### config.mk
export PLATFORM = ihp-sg13g2
export DESIGN_NAME = alu_nibble_sequencer
export DESIGN_NICKNAME = d
export VERILOG_FILES = /design/src/rtl/alu_nibble_sequencer.sv
export SDC_FILE = /design/constraint.sdc
export NUM_CORES = 1
export LEC_CHECK = 0
export BUFFER_PORTS_ARGS = -buffer_cell sg13g2_buf_2
export CAP_MARGIN = 20
export CORE_ASPECT_RATIO = 1.25
export CORE_MARGIN = 20
export CORE_UTILIZATION = 45
export CTS_CLUSTER_DIAMETER = 40
export DETAILED_ROUTE_END_ITERATION = 10
export GPL_ROUTABILITY_DRIVEN = 0
export PLACE_DENSITY_LB_ADDON = 0.2
export SLEW_MARGIN = 10
export SYNTH_ARGS = -nofsm -noshare
export SYNTH_HDL_FRONTEND = slang
export SYNTH_SLANG_ARGS = --single-unit
### constraint.sdc
create_clock -name clk -period 1 [get_ports clk]
set_input_delay 0.15 -clock clk [delete_from_list [all_inputs] [get_ports clk]]
set_output_delay 0.15 -clock clk [all_outputs]
set_load 0.1 [all_outputs]
### src/rtl/alu_nibble_sequencer.sv
// Runs one W-bit ALU operation through an external 4-bit 74181-style slice,
// one nibble per clock (LSN first), chaining the active-low carry between nibbles.
module alu_nibble_sequencer #(
  parameter int NIB = 4
) (
  input  logic             clk,
  input  logic             rst,
  input  logic             in_valid,
  output logic             in_ready,
  input  logic [4*NIB-1:0] op_a,
  input  logic [4*NIB-1:0] op_b,
  input  logic [3:0]       op_s,
  input  logic             op_m,
  input  logic             op_cin_n,
  output logic [3:0]       alu_a,
  output logic [3:0]       alu_b,
  output logic [3:0]       alu_s,
  output logic             alu_m,
  output logic             alu_ci_n,
  input  logic [3:0]       alu_y,
  input  logic             alu_co_n,
  input  logic             alu_aeqb,
  output logic             out_valid,
  input  logic             out_ready,
  output logic [4*NIB-1:0] res_y,
  output logic             res_co_n,
  output logic             res_aeqb
);

  localparam int W = 4 * NIB;

  typedef enum logic [1:0] {IDLE, RUN, DONE} state_t;

  state_t       state, state_nxt;
  logic [3:0]   idx;
  logic [W-1:0] a_r, b_r, res_y_r;
  logic [3:0]   s_r;
  logic         m_r, carry_n, aeqb_acc;
  logic [3:0]   a_nib, b_nib;
  logic         accept, last;

  assign accept = (state == IDLE) && in_valid;
  assign last   = (idx == 4'(NIB - 1));

  always_ff @(posedge clk) begin
    if (rst) state <= IDLE;
    else     state <= state_nxt;
  end

  // Slice drive is decoded purely from registered state, never from in_*.
  always_comb begin
    state_nxt = state;
    in_ready  = 1'b0;
    out_valid = 1'b0;
    alu_a     = 4'h0;
    alu_b     = 4'h0;
    alu_s     = 4'h0;
    alu_m     = 1'b0;
    alu_ci_n  = 1'b1;
    case (state)
      IDLE: begin
        in_ready = 1'b1;
        if (in_valid) state_nxt = RUN;
      end
      RUN: begin
        alu_a    = a_nib;
        alu_b    = b_nib;
        alu_s    = s_r;
        alu_m    = m_r;
        alu_ci_n = carry_n;
        if (last) state_nxt = DONE;
      end
      DONE: begin
        out_valid = 1'b1;
        if (out_ready) state_nxt = IDLE;
      end
      default: state_nxt = IDLE;
    endcase
  end

  always_comb begin
    a_nib = 4'h0;
    b_nib = 4'h0;
    for (int k = 0; k < NIB; k++) begin
      if (idx == 4'(k)) begin
        a_nib = a_r[4*k +: 4];
        b_nib = b_r[4*k +: 4];
      end
    end
  end

  // Operand capture
  always_ff @(posedge clk) begin
    if (accept) begin
      a_r <= op_a;
      b_r <= op_b;
    end
  end

  // Nibble sequencing, carry chain and result assembly
  always_ff @(posedge clk) begin
    if (rst) begin
      idx      <= 4'd0;
      carry_n  <= 1'b1;
      aeqb_acc <= 1'b0;
      res_y_r  <= '0;
      s_r      <= 4'h0;
      m_r      <= 1'b0;
    end else if (accept) begin
      idx      <= 4'd0;
      carry_n  <= op_cin_n;
      aeqb_acc <= 1'b1;
      s_r      <= op_s;
      m_r      <= op_m;
    end else if (state == RUN) begin
      carry_n  <= alu_co_n;
      aeqb_acc <= aeqb_acc & alu_aeqb;
      for (int k = 0; k < NIB; k++) begin
        if (idx == 4'(k)) res_y_r[4*k +: 4] <= alu_y;
      end
      idx <= last ? 4'd0 : idx + 4'd1;
    end
  end

  // Logic mode has no meaningful carry, so the final carry reads as inactive.
  assign res_y    = res_y_r;
  assign res_co_n = m_r | carry_n;
  assign res_aeqb = aeqb_acc;

endmodule

==> results.sh, run 1 <==
export IMPL_outcome="complete, but fails checks"
export IMPL_violations="fanout limit, setup timing"
export IMPL_ant_nets=0
export IMPL_p_per_area_mw_per_mm2=768
export IMPL_finalCritPeriodShare=1.41
export IMPL_firstDrtPassIters=4
export IMPL_cpMaxStageDelayCell="dfrbpq_2"
export IMPL_place_area_mm2=0.00743
export IMPL_ys_warnings_count=1
export IMPL_clock_fmax_ghz=0.710
export IMPL_slowest_delay_ns=0.19
export IMPL_cts_tree="done"
export IMPL_synthTopCellsByArea="dfrbpq_1 (56%), mux2_1 (20%), nand3_1 (3.9%), nor2b_1 (3.7%), nand4_1 (3.7%)"
export IMPL_multi_input_area_mm2=0.00219
export IMPL_p_leak_nw=255
export IMPL_drt_initial_drc_count=112
export IMPL_r2r_end="b_r[2]"
export IMPL_antennaDiodeCount=0
export IMPL_die_area_mm2=0.0222
export IMPL_via_count=2599
export IMPL_worstPathCellList="nor4_2 -> buf_2 -> buf_1 -> nand4_1 -> nand3_1 -> buf_16"
export IMPL_start_util=0.469
export IMPL_tightest_slew_ns=0.222
export IMPL_rrSetupSlack_ns=-0.06
export IMPL_nFillCells=430
export IMPL_cp_end_kind="output port"
export IMPL_relSlewSlack=0.912
export IMPL_final_cells=505
export IMPL_grt_pass1_vias=2610
export IMPL_metal2Wirelength_um=7300
export IMPL_synth_seq_cells=61
export IMPL_route_detailed_drc=0
export IMPL_reg2reg_depth=7
export IMPL_grt_pass1_wl_um=17800
export IMPL_design_area_mm2=0.00891
export IMPL_cts_inserted_buffers=17
export IMPL_taps=0
export IMPL_syn_to_final_growth_pct=67.3
export IMPL_finClkSkew_ns=0.00487
export IMPL_cts_max_level=4
export IMPL_core_mm2=0.0114
export IMPL_hold_class="in -> reg"
export IMPL_io_buffer_count=81
export IMPL_setup_viol=56
export IMPL_holdPathStages=2
export IMPL_die_height_um=162
export IMPL_worstSkewPairLatency_ns=0.34
export IMPL_grt_setup_unrepaired="true"
export IMPL_maxSlewViolCount=0
export IMPL_cts_sinks=61
export IMPL_irDropWorstVdd_v=0.0194
export IMPL_p_total_mw=6.85
export IMPL_r2r_start="state[0]"
export IMPL_synth_top_cell_area_share=0.561
export IMPL_grt_usage=0.0750
export IMPL_finalCriticalPeriod_ns=1.41
export IMPL_syn_inst=259
export IMPL_synth_distinct_cells=25
export IMPL_synth_largest_area_cell="dfrbpq_1"
export IMPL_maxCapViolCount=0
export IMPL_regArea_mm2=0.00300
export IMPL_die_x_um=137
export IMPL_whs_ns=0.0139
export IMPL_drv_fanout=1
export IMPL_cts_path_max_buffers=2
export IMPL_std_cell_rows=31
export IMPL_worstPathArrival_ns=1.26
export IMPL_layout_drive_gt1_share=0.307
export IMPL_grt_max_degree=17
export IMPL_metal3WireLength_um=4390
export IMPL_dr_wl_metal4_um=291
export IMPL_holdPathEnd="b_r[6]"
export IMPL_final_hold_violation_count=0
export IMPL_hpwl_um=8640
export IMPL_highest_layer="Metal4"
export IMPL_via_per_inst=5.15
export IMPL_worstPathRequired_ns=0.85
export IMPL_critical_path_class="reg -> out"
export IMPL_hold_start="op_b[6]"
export IMPL_avgSynthCellArea_um2=20.6
export IMPL_grt_ovfl_total=0
export IMPL_wire_per_inst_um=23.7
export IMPL_synth_cell_area_mm2=0.00533
export IMPL_layout_nets=540
export IMPL_io_pins=82
export IMPL_synth_ff_type="dfrbpq_1"
export IMPL_clk_pin_slew_ns=0.03
export IMPL_cts_root_buf="buf_4"
export IMPL_antenna_found_initial=0
export IMPL_cp_max_fo=8
export IMPL_drt_wl_total_um=12000
export IMPL_placedCellCount=426
export IMPL_cp_start_kind="register"
export IMPL_yosysSeqAreaShare=0.561
export IMPL_pre_cts_ws_ns=-0.156
export IMPL_layout_setup_ws_ns=-0.408
[layout by cell type, fill, tap and decap left out]
master         count
a21oi_1           10
a221oi_1           1
a22oi_1            1
and2_1             4
and2_2             5
and4_1             1
buf_1             34
buf_16            20
buf_2             80
buf_4              2
buf_8             31
dfrbpq_1          55
dfrbpq_2           6
dlygate4sd3_1     36
inv_1              8
inv_2              1
mux2_1            58
nand2_1            1
nand2_2            3
nand2b_1           2
nand2b_2           1
nand3_1           23
nand3b_1           1
nand4_1           18
nor2_1             2
nor2_2             2
nor2b_1           20
nor2b_2            2
nor3_1             1
nor4_1             1
nor4_2             2
o21ai_1            7
or2_1              3
tiehi             61
xnor2_1            2
[worst max path at each step]
stage                     depth (start not counted)  slack, ns        to      from
final                                             6      -0.41  alu_a[2]    idx[1]
after global routing                              5      -0.49  alu_a[1]    idx[1]
after CTS                                         5      -0.41  alu_a[0]    idx[3]
after detailed placement                          5      -0.16  alu_a[0]    idx[1]
after global placement                            5      -0.09  alu_b[1]    idx[1]
after floorplan                                   6      -0.33  alu_a[1]  state[0]
[layer usage]
layer / GRT usage / vias to the layer above
Metal5: 0 / -
Metal4: 0 / 0
Metal3: 0.0976 / 52
Metal1: - / 1394
Metal2: 0.220 / 1153
[synthesized netlist by cell type (2+ instances only)]
master,number
dfrbpq_1,61
mux2_1,58
nand3_1,23
nor2b_1,22
nand4_1,18
buf_1,14
a21oi_1,10
and2_1,9
o21ai_1,7
buf_2,6
inv_1,6
nand2_1,4
nand2b_1,3
nor2_1,3
or2_1,3
nor4_1,2
xnor2_1,2
[kinds of logic (layout without fill, tap and decap cells)]
family | Yosys count | in the layout | share of synthesized area
and+or+nand+nor | 92 | 92 | 0.166
buffers and inverters | 26 | 212 | 0.0354
other | 1 | 61 | 0.00136
xor gates and xnor gates | 2 | 2 | 0.00545
AOI/OAI and AO/OA | 19 | 19 | 0.0337
DFF | 61 | 61 | 0.561
muxes | 58 | 58 | 0.198
[state kept, by name, summed over array words and instances, names as in the netlist]
register	count
a_r	16
b_r	16
carry_n	1
idx	4
m_r	1
res_aeqb	1
res_y	16
s_r	4
state	2
[where the power goes]
group / internal [mW] / switching, mW / total [mW]
Sequential: 3.55 / 0.0865 / 3.64
Clock: 1.35 / 0.732 / 2.08
Combinational: 0.622 / 0.507 / 1.13
Total: 5.52 / 1.33 / 6.85
[area by class of cell]
type | count | share of cell area
flip-flops and latches | 61 | 0.337
repair buffers | 174 | 0.308
multi-input cells | 171 | 0.246
clock buffers | 29 | 0.0538
tie cells | 61 | 0.0497
inverters | 6 | 0.00387
clock inverters | 3 | 0.00183
[through the flow]
| step | utilization | TNS (ns) |
|---|---|---|
| after floorplan | - | -3.75 |
| after global placement | 0.654 | -1.37 |
| after detailed placement | 0.654 | -2.04 |
| after CTS | 0.758 | -5.55 |
| after global routing | 0.784 | -9.50 |
| final | 0.784 | -6.38 |
[worst max-delay path: cells and delay by family (launching register included)]
kind	cells	cell delay, ns
simple gates	3	0.37
buf+inv	3	0.35
flops	1	0.19
[what timing repair did]
action	4_1_cts	5_1_grt
pin swaps	23	13
hold endpoints to repair	31	5
setup endpoints to repair	33	61
gates resized for setup	33	17
setup buffers	8	4
hold buffers	31	5
Note: power is estimated with default switching activity, not from simulation.
==> run 2: changes to the inputs <==
--- a/config.mk
+++ b/config.mk
@@ -13,6 +13,7 @@
 export CTS_CLUSTER_DIAMETER = 40
 export DETAILED_ROUTE_END_ITERATION = 10
 export GPL_ROUTABILITY_DRIVEN = 0
+export MAX_ROUTING_LAYER = Metal4
 export PLACE_DENSITY_LB_ADDON = 0.2
 export SLEW_MARGIN = 10
 export SYNTH_ARGS = -nofsm -noshare
==> run 2 against run 1 <==
Critical endpoint unchanged. Critical path type unchanged. Highest routed layer unchanged. Via count decreased by 0.23%. Sequential power hardly changed. Final cell count down 0.20%. Largest power group unchanged. The flow still finishes with violations (fanout limit, setup timing).
==> results.sh, run 2 (synthesis gave the netlist of run 1 again) <==
export IMPL_grt_pass1_wl_um=17900
export IMPL_relSlewSlack=0.912
export IMPL_setup_tns_ns=-6.40
export IMPL_antennaDiodeCount=0
export IMPL_layout_common_cells="buf_2 (79), tiehi (61), mux2_1 (58)"
export IMPL_holdPathStages=2
export IMPL_cts_max_level=4
export IMPL_layout_drive_gt1_share=0.310
export IMPL_crit_buf_inv=3
export IMPL_r2r_start="state[1]"
export IMPL_io_buffer_count=81
export IMPL_cp_end_kind="output port"
export IMPL_crit_start="idx[3]"
export IMPL_grt_pass1_vias=2619
export IMPL_start_util=0.469
export IMPL_clock_fmax_ghz=0.710
export IMPL_layout_nets=539
export IMPL_violations="fanout limit, setup timing"
export IMPL_reg2reg_depth=7
export IMPL_cts_inserted_buffers=17
export IMPL_via_count=2593
export IMPL_finalCritPeriodShare=1.41
export IMPL_antenna_found_initial=0
export IMPL_tightest_slew_ns=0.222
export IMPL_wire_per_inst_um=23.8
export IMPL_syn_to_final_growth_pct=67.1
export IMPL_rrSetupSlack_ns=-0.06
export IMPL_cp_start_kind="register"
export IMPL_design_area_mm2=0.00890
export IMPL_hpwl_um=8640
export IMPL_place_area_mm2=0.00743
export IMPL_core_mm2=0.0114
export IMPL_layout_setup_ws_ns=-0.408
export IMPL_worstPathCellList="nor4_2 -> buf_2 -> buf_1 -> nand4_1 -> nand3_1 -> buf_16"
export IMPL_p_total_mw=6.84
export IMPL_cp_top_family="simple AND/OR/NAND/NOR gates"
export IMPL_firstDrtPassIters=4
export IMPL_cts_tree="done"
export IMPL_maxCapViolCount=0
export IMPL_grt_setup_unrepaired="true"
export IMPL_die_height_um=162
export IMPL_via_per_inst=5.14
export IMPL_critical_path_class="reg -> out"
export IMPL_cpMaxStageDelayCell="dfrbpq_2"
export IMPL_hold_class="in -> reg"
export IMPL_irDropWorstVdd_v=0.0194
export IMPL_finalCriticalPeriod_ns=1.41
export IMPL_die_area_mm2=0.0222
export IMPL_cts_root_buf="buf_4"
export IMPL_drv_fanout=1
export IMPL_worst_path_stages=6
export IMPL_cts_path_max_buffers=2
export IMPL_cts_sinks=61
export IMPL_maxSlewViolCount=0
export IMPL_endpoint="alu_a[2]"
export IMPL_r2r_end="a_r[2]"
export IMPL_grt_max_degree=17
export IMPL_cp_max_fo=8
export IMPL_die_x_um=137
export IMPL_grt_usage=0.105
export IMPL_worstPathArrival_ns=1.26
export IMPL_drt_initial_drc_count=107
export IMPL_finClkSkew_ns=0.00582
export IMPL_worstPathRequired_ns=0.85
export IMPL_route_detailed_drc=0
export IMPL_slowest_delay_ns=0.19
export IMPL_std_cell_rows=31
export IMPL_io_pins=82
export IMPL_outcome="complete, but fails checks"
export IMPL_worstSkewPairLatency_ns=0.34
export IMPL_p_leak_nw=256
export IMPL_layout_commonest_cell="buf_2"
export IMPL_final_hold_violation_count=0
export IMPL_p_per_area_mw_per_mm2=769
export IMPL_setup_viol=56
export IMPL_taps=0
export IMPL_clk_pin_slew_ns=0.03
export IMPL_whs_ns=0.0207
export IMPL_drt_wl_total_um=12000
export IMPL_ant_nets=0
export IMPL_grt_ovfl_total=0
[run 2: cell count changes in the layout (fill, tap and decap cells not counted), sizes merged]
cell | previous run | this run
dlygate4sd3 | 36 | 35
[run 2: worst min-delay path by stage]
| stage | to | startpoint | slack, ns |
|---|---|---|---|
| 2_1_floorplan | m_r | op_m | 0.26 |
| 3_3_place_gp | s_r[1] | s_r[1] | 0.30 |
| 3_5_place_dp | s_r[1] | s_r[1] | 0.30 |
| 4_1_cts | b_r[8] | op_b[8] | 0.002 |
| 5_1_grt | carry_n | op_cin_n | 0.001 |
| 6_report | b_r[6] | op_b[6] | 0.02 |
[run 2: per-layer routing]
layer	global-route usage	routed length (um)	vias up	part of all wire
Metal5	-	0	-	0
Metal4	0	231	0	0.019
Metal2	0.222	7380	1162	0.62
Metal1	-	-	1389	-
Metal3	0.0961	4390	42	0.37
[run 2: metrics by stage]
step | setup WS (ns) | utilization | instances
finish | -0.408 | 0.783 | 504
CTS | -0.406 | 0.758 | 497
global route | -0.483 | 0.783 | 504
global placement | -0.0901 | 0.654 | 426
detailed placement | -0.156 | 0.654 | 426
floorplan | -0.330 | - | 319
[run 2: cell type report]
cell class | instances | area, um^2
clock buffers | 29 | 479
clock inverters | 3 | 16.3
fillers | 429 | 2460
inverters | 6 | 36.3
multi-input cells | 171 | 2190
flip-flops and latches | 61 | 3000
tie cells | 61 | 443
repair buffers | 173 | 2740
[run 2: power breakdown]
group | total, mW | internal (mW) | switching, mW
Combinational | 1.13 | 0.620 | 0.508
Clock | 2.08 | 1.35 | 0.730
Sequential | 3.64 | 3.55 | 0.0868
[run 2: worst reg2reg max path, delay by kind of cell (launching register included)]
kind | cells | stage delay (ns)
buffers and inverters | 4 | 0.39
flip-flops | 1 | 0.19
multiplexers | 1 | 0.16
AND/OR/NAND/NOR | 2 | 0.19
[run 2: repair_timing]
item / CTS / global route
gates resized for setup: 33 / 19
pin swaps: 23 / 12
setup buffers: 8 / 4
endpoints found under the hold margin: 31 / 4
hold buffers: 31 / 4
cloned: 0 / 0
setup endpoints to repair: 33 / 61
